**src/rtl/issue_arbiter.sv**
```systemverilog
// rtl/issue_arbiter.sv - two-requester round-robin issue arbiter with in-flight owner tags
module issue_arbiter #(
    parameter int INSTR_W   = 16,
    parameter int DATA_W    = 16,
    parameter int TAG_DEPTH = 4
) (
    input  logic                           clock,
    input  logic                           reset_n,
    input  logic                           req0_valid,
    input  logic [INSTR_W-1:0]             req0_instr,
    output logic                           req0_ready,
    input  logic                           req1_valid,
    input  logic [INSTR_W-1:0]             req1_instr,
    output logic                           req1_ready,
    output logic                           proc_instr_valid,
    output logic [INSTR_W-1:0]             proc_instr,
    input  logic                           proc_stalled,
    input  logic                           proc_out_valid,
    input  logic [DATA_W-1:0]              proc_out_data,
    output logic                           rsp0_valid,
    output logic [DATA_W-1:0]              rsp0_data,
    output logic                           rsp1_valid,
    output logic [DATA_W-1:0]              rsp1_data,
    output logic [$clog2(TAG_DEPTH):0]     inflight,
    output logic                           err_orphan
);
    localparam int AW = $clog2(TAG_DEPTH);
    localparam int CW = AW + 1;

    logic                 rr_q, rr_d;
    logic                 piv_q, piv_d;
    logic [INSTR_W-1:0]   pi_q, pi_d;
    logic [TAG_DEPTH-1:0] tag_q, tag_d;
    logic [AW-1:0]        wr_q, wr_d, rd_q, rd_d;
    logic [CW-1:0]        cnt_q, cnt_d;
    logic                 rsp0v_q, rsp0v_d, rsp1v_q, rsp1v_d;
    logic [DATA_W-1:0]    rsp0d_q, rsp0d_d, rsp1d_q, rsp1d_d;
    logic                 err_q, err_d;

    logic can_issue, gnt_any, gnt_idx, pop, head;

    // Full is judged on the registered count, so a same-cycle pop never frees a slot early.
    always_comb begin
        can_issue = (cnt_q < CW'(TAG_DEPTH)) && (!piv_q || !proc_stalled);
        gnt_any   = can_issue && (req0_valid || req1_valid);
        gnt_idx   = (req0_valid && req1_valid) ? ~rr_q : req1_valid;
        pop       = proc_out_valid && (cnt_q != '0);
        head      = tag_q[rd_q];
    end

    assign req0_ready = gnt_any && !gnt_idx;
    assign req1_ready = gnt_any && gnt_idx;

    always_comb begin
        rr_d    = rr_q;
        pi_d    = pi_q;
        piv_d   = piv_q && proc_stalled;
        tag_d   = tag_q;
        wr_d    = wr_q;
        rd_d    = rd_q;
        cnt_d   = cnt_q;
        rsp0v_d = 1'b0;
        rsp1v_d = 1'b0;
        rsp0d_d = rsp0d_q;
        rsp1d_d = rsp1d_q;
        err_d   = err_q;

        if (gnt_any) begin
            rr_d         = gnt_idx;
            piv_d        = 1'b1;
            pi_d         = gnt_idx ? req1_instr : req0_instr;
            tag_d[wr_q]  = gnt_idx;
            wr_d         = wr_q + 1'b1;
        end

        if (pop) begin
            rd_d = rd_q + 1'b1;
            if (head) begin
                rsp1v_d = 1'b1;
                rsp1d_d = proc_out_data;
            end else begin
                rsp0v_d = 1'b1;
                rsp0d_d = proc_out_data;
            end
        end else if (proc_out_valid) begin
            err_d = 1'b1;
        end

        if (gnt_any && !pop)      cnt_d = cnt_q + CW'(1);
        else if (!gnt_any && pop) cnt_d = cnt_q - CW'(1);
    end

    always_ff @(posedge clock or negedge reset_n) begin
        if (!reset_n) begin
            rr_q    <= 1'b1;
            piv_q   <= 1'b0;
            pi_q    <= '0;
            tag_q   <= '0;
            wr_q    <= '0;
            rd_q    <= '0;
            cnt_q   <= '0;
            rsp0v_q <= 1'b0;
            rsp1v_q <= 1'b0;
            rsp0d_q <= '0;
            rsp1d_q <= '0;
            err_q   <= 1'b0;
        end else begin
            rr_q    <= rr_d;
            piv_q   <= piv_d;
            pi_q    <= pi_d;
            tag_q   <= tag_d;
            wr_q    <= wr_d;
            rd_q    <= rd_d;
            cnt_q   <= cnt_d;
            rsp0v_q <= rsp0v_d;
            rsp1v_q <= rsp1v_d;
            rsp0d_q <= rsp0d_d;
            rsp1d_q <= rsp1d_d;
            err_q   <= err_d;
        end
    end

    assign proc_instr_valid = piv_q;
    assign proc_instr       = pi_q;
    assign rsp0_valid       = rsp0v_q;
    assign rsp1_valid       = rsp1v_q;
    assign rsp0_data        = rsp0d_q;
    assign rsp1_data        = rsp1d_q;
    assign inflight         = cnt_q;
    assign err_orphan       = err_q;
endmodule

```
**config.mk**
```make
export PLATFORM = asap7
export DESIGN_NAME = issue_arbiter
export DESIGN_NICKNAME = d
export VERILOG_FILES = /design/src/rtl/issue_arbiter.sv
export SDC_FILE = /design/constraint.sdc
export NUM_CORES = 1
export LEC_CHECK = 0
export BUFFER_PORTS_ARGS = -buffer_cell BUFx2_ASAP7_75t_R
export CORE_AREA = 1 1 10.2 10.4
export CORNER = TC
export CTS_BUF_LIST = BUFx8_ASAP7_75t_R
export CTS_CLUSTER_SIZE = 8
export DETAILED_ROUTE_END_ITERATION = 12
export DIE_AREA = 0 0 11.2 11.4
export PLACE_DENSITY = 0.84
export REMOVE_ABC_BUFFERS = 1
export SLEW_MARGIN = 20
export SYNTH_ARGS = -nofsm -noshare
export SYNTH_HDL_FRONTEND = slang
export SYNTH_SLANG_ARGS = --single-unit
```
**constraint.sdc**
```tcl
# times in ps, capacitances in fF
create_clock -name clock -period 811 [get_ports clock]
set_clock_uncertainty 15 [all_clocks]
set_input_delay 121.65 -clock clock [delete_from_list [all_inputs] [get_ports clock]]
set_output_delay 121.65 -clock clock [all_outputs]
set_load 10 [all_outputs]
```
==> flow_metrics.env, run 1 <==
export IMPL_path_class="input pin to primary output"
export IMPL_ant_nets=0
export IMPL_holdCritPathClass="flop to flop"
export IMPL_num_rows=34
export IMPL_p_total_mw=0.6288
export IMPL_fp_coreArea_um2=83.78
export IMPL_overflow=0
export IMPL_cts_setup_buffers=0
export IMPL_die_area_um2=127.7
export IMPL_drt_m2_wl_um=294
export IMPL_hpwl_um=649.8
export IMPL_ys_seq_elements=64
export IMPL_max_slew_worst_pin_slew_ps=226.4
export IMPL_via_count=3276
export IMPL_drive_above_1_share=0.4073
export IMPL_post_route_period_util=0.6001
export IMPL_netlist_instances=318
export IMPL_maxSlewViolCount=0
export IMPL_area_delta_synth_final_pct=30.90
export IMPL_critPathCaptureType="primary output"
export IMPL_maxCapViolCount=0
export IMPL_reg2reg_depth=5
export IMPL_syn_area_per_cell_um2=0.1414
export IMPL_synth_warnings=1
export IMPL_cts_root_buf="BUFx8"
export IMPL_gp_congestion=0.5206
export IMPL_clk_latency_ps=52
export IMPL_gr_max_usage_layer="M2"
export IMPL_fin_tns_setup_ps=0
export IMPL_die_x_um=11.20
export IMPL_syn_cell_area_um2=44.97
export IMPL_power_density_nw_per_um2=10680
export IMPL_vdd_ir_drop_max_uv=3226
export IMPL_ys_seq_area_frac=0.5396
export IMPL_cts_tree="done"
export IMPL_use_m4=0.04890
export IMPL_drcViolationCount=0
export IMPL_final_hold_violation_count=0
export IMPL_cts_sinks=64
export IMPL_wl_per_cell_um=1.521
export IMPL_io_pins=111
export IMPL_holdPathEnd="err_orphan$_DFFE_PN0P_"
export IMPL_r2r_slack_ps=491
export IMPL_min_period_ps=486.6
export IMPL_whs_path_depth=1
export IMPL_start_kind="input pin"
export IMPL_cts_resized=0
export IMPL_dr_pass1_iters=4
export IMPL_m4_length_um=126
export IMPL_totalWireLength_um=858
export IMPL_required_ps=674
export IMPL_drt_iter0_markers=73
export IMPL_grt_max_degree=65
export IMPL_via_per_inst=5.809
export IMPL_maxSlewHeadroom=0.2924
export IMPL_initial_utilization=0.5367
export IMPL_rr_endpoint="rsp1_data[15]$_DFFE_PN0P_"
export IMPL_fin_ws_ps=324.4
export IMPL_cts_buffers=9
export IMPL_die_h_um=11.40
export IMPL_insertedDiodeCount=0
export IMPL_clk_pin_slew_ps=17
export IMPL_rsz0062_at_grt="false"
export IMPL_max_freq_mhz=2055
export IMPL_h_tree_depth=3
export IMPL_setup_violations=0
export IMPL_grt_pass1_wl_um=1443
export IMPL_use_m3=0.1629
export IMPL_nNetsFinal=546
export IMPL_cp_max_fo=24
export IMPL_wl_m3_um=402
export IMPL_fillers=465
export IMPL_arrival_ps=350
export IMPL_cts_buffer_depth=2
export IMPL_post_place_ws_ps=327.2
export IMPL_track_usage=0.08592
export IMPL_synth_cell_types=25
export IMPL_m2_usage=0.1827
export IMPL_grt_pass1_vias=3201
export IMPL_outcome="complete, no violations"
export IMPL_cellLeakagePower_nw=38.34
export IMPL_hold_buffers=0
export IMPL_portBuffers=110
export IMPL_min_delay_start="err_orphan$_DFFE_PN0P_"
export IMPL_reg2reg_from="inflight[2]$_DFFE_PN0P_"
[synth_stat cells]
master / instances / area share
INVx1: 81 / 0.079
DFFASRHQNx1: 64 / 0.54
AND2x2: 35 / 0.068
AO21x1: 29 / 0.056
NAND2x1: 22 / 0.043
AOI21x1: 18 / 0.047
OA211x2: 18 / 0.047
AO21x2: 9 / 0.020
BUFx2: 9 / 0.015
XNOR2x2: 6 / 0.021
AND4x1: 3 / 0.0068
BUFx6f: 3 / 0.0097
NOR2x1: 3 / 0.0058
OA21x2: 3 / 0.0068
OAI21x1: 3 / 0.0078
OR3x1: 3 / 0.0058
AO221x1: 1 / 0.0032
BUFx3: 1 / 0.0019
FAx1: 1 / 0.0045
INVx2: 1 / 0.0013
INVx3: 1 / 0.0016
NAND3x1: 1 / 0.0036
OR3x2: 1 / 0.0023
OR4x1: 1 / 0.0023
TIEHIx1: 1 / 0.00097
[sequential cells by signal, summed over array words and instances, names as in the netlist]
signal and flops:
rsp1_data 16, rsp0_valid 1, wr_q 2, rr_q 1, inflight 3, rsp1_valid 1, rsp0_data 16, proc_instr 16
err_orphan 1, tag_q 4, proc_instr_valid 1, rd_q 2
[per-stage QoR]
| step | cell area [um^2] | instances | hold slack, ps | util |
|---|---|---|---|---|
| after floorplan | 46.54 | 368 | 38.58 | - |
| after detailed placement | 56.72 | 548 | 41.51 | 0.6770 |
| after global routing | 58.86 | 564 | 41.80 | 0.7026 |
| final | 58.86 | 564 | 40.91 | 0.7026 |
| after CTS | 58.86 | 564 | 41.13 | 0.7026 |
| after global placement | 56.72 | 548 | 41.08 | 0.6770 |
[critical path, cell delays in order]
cell and delay (ps):
BUFx2 15, INVx1 12, OAI21x1 100, NOR2x1 44
BUFx2 47
[worst max-delay path by stage]
| stage | from | endpoint | slack (ps) | depth (start not counted) |
|---|---|---|---|---|
| floorplan | req1_valid | req1_ready | 318 | 3 |
| global placement | proc_stalled | req1_ready | 332 | 5 |
| detailed placement | proc_stalled | req1_ready | 327 | 5 |
| CTS | proc_stalled | req1_ready | 327 | 5 |
| global route | proc_stalled | req1_ready | 317 | 5 |
| finish | proc_stalled | req1_ready | 324 | 5 |
[cells by family (layout without fill, tap and decap cells)]
| logic type | count (synthesis) | after routing | share of synthesized area |
|---|---|---|---|
| buffers and inverters | 96 | 211 | 0.1080 |
| other | 1 | 64 | 0.0009728 |
| DFF | 64 | 64 | 0.5396 |
| AOI/OAI and AO/OA | 81 | 81 | 0.1881 |
| and+or+nand+nor | 69 | 69 | 0.1375 |
| xor gates and xnor gates | 6 | 6 | 0.02140 |
| adders and majority gates | 1 | 1 | 0.004540 |
[area by class of cell]
type | instances | area [um^2] | share of cell area
sequential | 64 | 24.26 | 0.4122
multi-input combinational | 157 | 15.80 | 0.2685
timing repair buffer | 112 | 8.194 | 0.1392
inverter | 83 | 3.674 | 0.06242
tie | 64 | 2.799 | 0.04756
tap | 68 | 1.983 | 0.03369
clock buffer | 9 | 1.575 | 0.02675
clock inverter | 7 | 0.5686 | 0.009661
[per-layer routing]
layer | vias to the layer above | share of wire
M7 | - | 0
M3 | 220 | 0.47
M5 | 0 | 0.042
M2 | 1755 | 0.34
M6 | 0 | 0
M4 | 47 | 0.15
M1 | 1254 | -
[layout by cell type (no fill, tap or decap), drive strengths merged]
cell       count
TIEHI         64
AND2          35
NAND2         22
INV           90
AND4           3
OR3            4
NAND3          1
OR4            1
AOI21         18
NOR2           3
OAI21          3
OA211         18
DFFASRHQN     64
OA21           3
FA             1
XNOR2          6
AO221          1
BUF          121
AO21          38
[power by group]
part | switching, mW | internal [mW] | leakage [nW]
Clock | 0.0381 | 0.0414 | 2.79
Combinational | 0.241 | 0.121 | 24.3
Sequential | 0.0266 | 0.160 | 11.3
Total | 0.306 | 0.323 | 38.3
Power figures use the tool's default switching activity.
==> run 2, diff against run 1 <==
- CORE_AREA: 1 1 10.2 10.4 -> 1 1 10.3 10.5
- DIE_AREA: 0 0 11.2 11.4 -> 0 0 11.3 11.5
- PLACE_DENSITY: 0.84 -> 0.82
- clock period: 811 -> 480 ps (I/O delays scaled with it)
==> flow_metrics.env, run 2 (synthesis results as in run 1) <==
export IMPL_holdCritPathClass="input pin to flop"
export IMPL_rsz0062_at_grt="false"
export IMPL_required_ps=393
export IMPL_via_per_inst=5.782
export IMPL_die_area_um2=130.0
export IMPL_ant_nets=0
export IMPL_cts_buffers=9
export IMPL_clk_latency_ps=52
export IMPL_max_freq_mhz=2752
export IMPL_cts_tree="done"
export IMPL_insertedDiodeCount=0
export IMPL_via_count=3267
export IMPL_critPathCaptureType="primary output"
export IMPL_outcome="complete, no violations"
export IMPL_gp_congestion=0.5476
export IMPL_regArea_um2=24.26
export IMPL_max_slew_worst_pin_slew_ps=179.6
export IMPL_die_h_um=11.50
export IMPL_grt_pass1_vias=3174
export IMPL_setup_violations=0
export IMPL_overflow=0
export IMPL_clk_pin_slew_ps=16
export IMPL_fillers=439
export IMPL_drcViolationCount=0
export IMPL_io_pins=111
export IMPL_h_tree_depth=3
export IMPL_cts_setup_buffers=0
export IMPL_cts_sinks=64
export IMPL_num_rows=34
export IMPL_cellLeakagePower_nw=38.71
export IMPL_hpwl_um=697.1
export IMPL_area_delta_synth_final_pct=31.42
export IMPL_grt_max_degree=40
export IMPL_maxSlewViolCount=0
export IMPL_fin_ws_ps=116.7
export IMPL_fp_coreArea_um2=84.77
export IMPL_post_place_ws_ps=160.7
export IMPL_cts_buffer_depth=2
export IMPL_dr_pass1_iters=2
export IMPL_grt_pass1_wl_um=1462
export IMPL_multi_input_area_um2=15.80
export IMPL_path_class="flop to primary output"
export IMPL_final_cell_mix="BUFx2 (110), INVx1 (81), DFFASRHQNx1 (64), TIEHIx1 (64), AND2x2 (35)"
export IMPL_hold_buffers=0
export IMPL_portBuffers=110
export IMPL_fin_tns_setup_ps=0
export IMPL_start_kind="flop"
export IMPL_maxCapViolCount=0
export IMPL_cts_resized=0
export IMPL_min_period_ps=363.3
export IMPL_final_common_cell="BUFx2"
export IMPL_post_route_period_util=0.7570
export IMPL_r2r_slack_ps=171
export IMPL_drt_iter0_markers=102
export IMPL_cp_max_fo=23
export IMPL_cpMaxStageDelayCell="DFFASRHQNx1"
export IMPL_cp_cell_sequence="OA21x2, OA21x2, AND2x2, BUFx2"
export IMPL_p_total_mw=1.070
export IMPL_crit_top_cell="OA21x2"
export IMPL_vdd_ir_drop_max_uv=5442
export IMPL_slowest_delay_ps=71
export IMPL_nNetsFinal=547
export IMPL_hold_slack_ps=26.04
export IMPL_power_density_nw_per_um2=18110
export IMPL_final_hold_violation_count=0
export IMPL_die_x_um=11.30
export IMPL_wl_per_cell_um=1.570
export IMPL_arrival_ps=276
export IMPL_totalWireLength_um=887
export IMPL_cts_root_buf="BUFx8"
export IMPL_track_usage=0.08654
export IMPL_initial_utilization=0.5304
export IMPL_maxSlewHeadroom=0.4387
export IMPL_drive_above_1_share=0.4085
==> run 2: cell types whose count changed in the layout (fill, tap and decap cells not counted), sizes merged <==
cell,previous run,this run
BUF,121,124
INV,90,88
==> run 2: path summary, 6_finish.rpt <==
kind                                          from                        end  cells past startpoint
max in group asynchronous                  reset_n  rsp0_data[15]$_DFFE_PN0P_                      2
min in group asynchronous                  reset_n       rsp0_valid$_DFF_PN0_                      1
setup reg to reg           inflight[2]$_DFFE_PN0P_   rsp1_data[3]$_DFFE_PN0P_                      5
setup / recovery           inflight[2]$_DFFE_PN0P_                 req0_ready                      4
hold / removal                   proc_out_data[12]  rsp1_data[12]$_DFFE_PN0P_                      2
hold reg to reg             err_orphan$_DFFE_PN0P_     err_orphan$_DFFE_PN0P_                      1
==> run 2: final cells by class <==
type                            instances  area share
Sequential cell                        64      0.4106
Multi-Input combinational cell        157      0.2675
Timing Repair Buffer                  113      0.1401
Inverter                               83     0.06218
Tie cell                               64     0.04737
Tap cell                               68     0.03356
Clock buffer                           11     0.03257
Clock inverter                          5    0.006168
==> run 2: metrics by stage <==
stage                     cell area (um^2)  std cells  utilization
after global placement               56.80        549       0.6701
after global routing                 59.09        565       0.6971
final                                59.09        565       0.6971
after CTS                            59.09        565       0.6971
after detailed placement             56.80        549       0.6701
after floorplan                      46.54        368            -
==> run 2: report_power, final <==
group          switching, mW  total (mW)  internal (mW)
logic                  0.409       0.614          0.205
registers             0.0446       0.316          0.271
clock network         0.0600       0.141         0.0812
==> run 2: worst max-delay path: cells and delay by family (launching register included) <==
family                 cells  cell delay (ps)
AND/OR/NAND/NOR            1               29
buffers and inverters      1               37
flip-flops                 1               71
AO/OA/AOI/OAI              2               84
==> run 2: per-layer routing <==
layer	vias up	wire (um)	global-route usage
M5	0	36	0.02912
M2	1728	303	0.1887
M6	0	0	0
M4	48	138	0.05021
M3	235	409	0.1626
M1	1256	-	-
M7	-	0	0
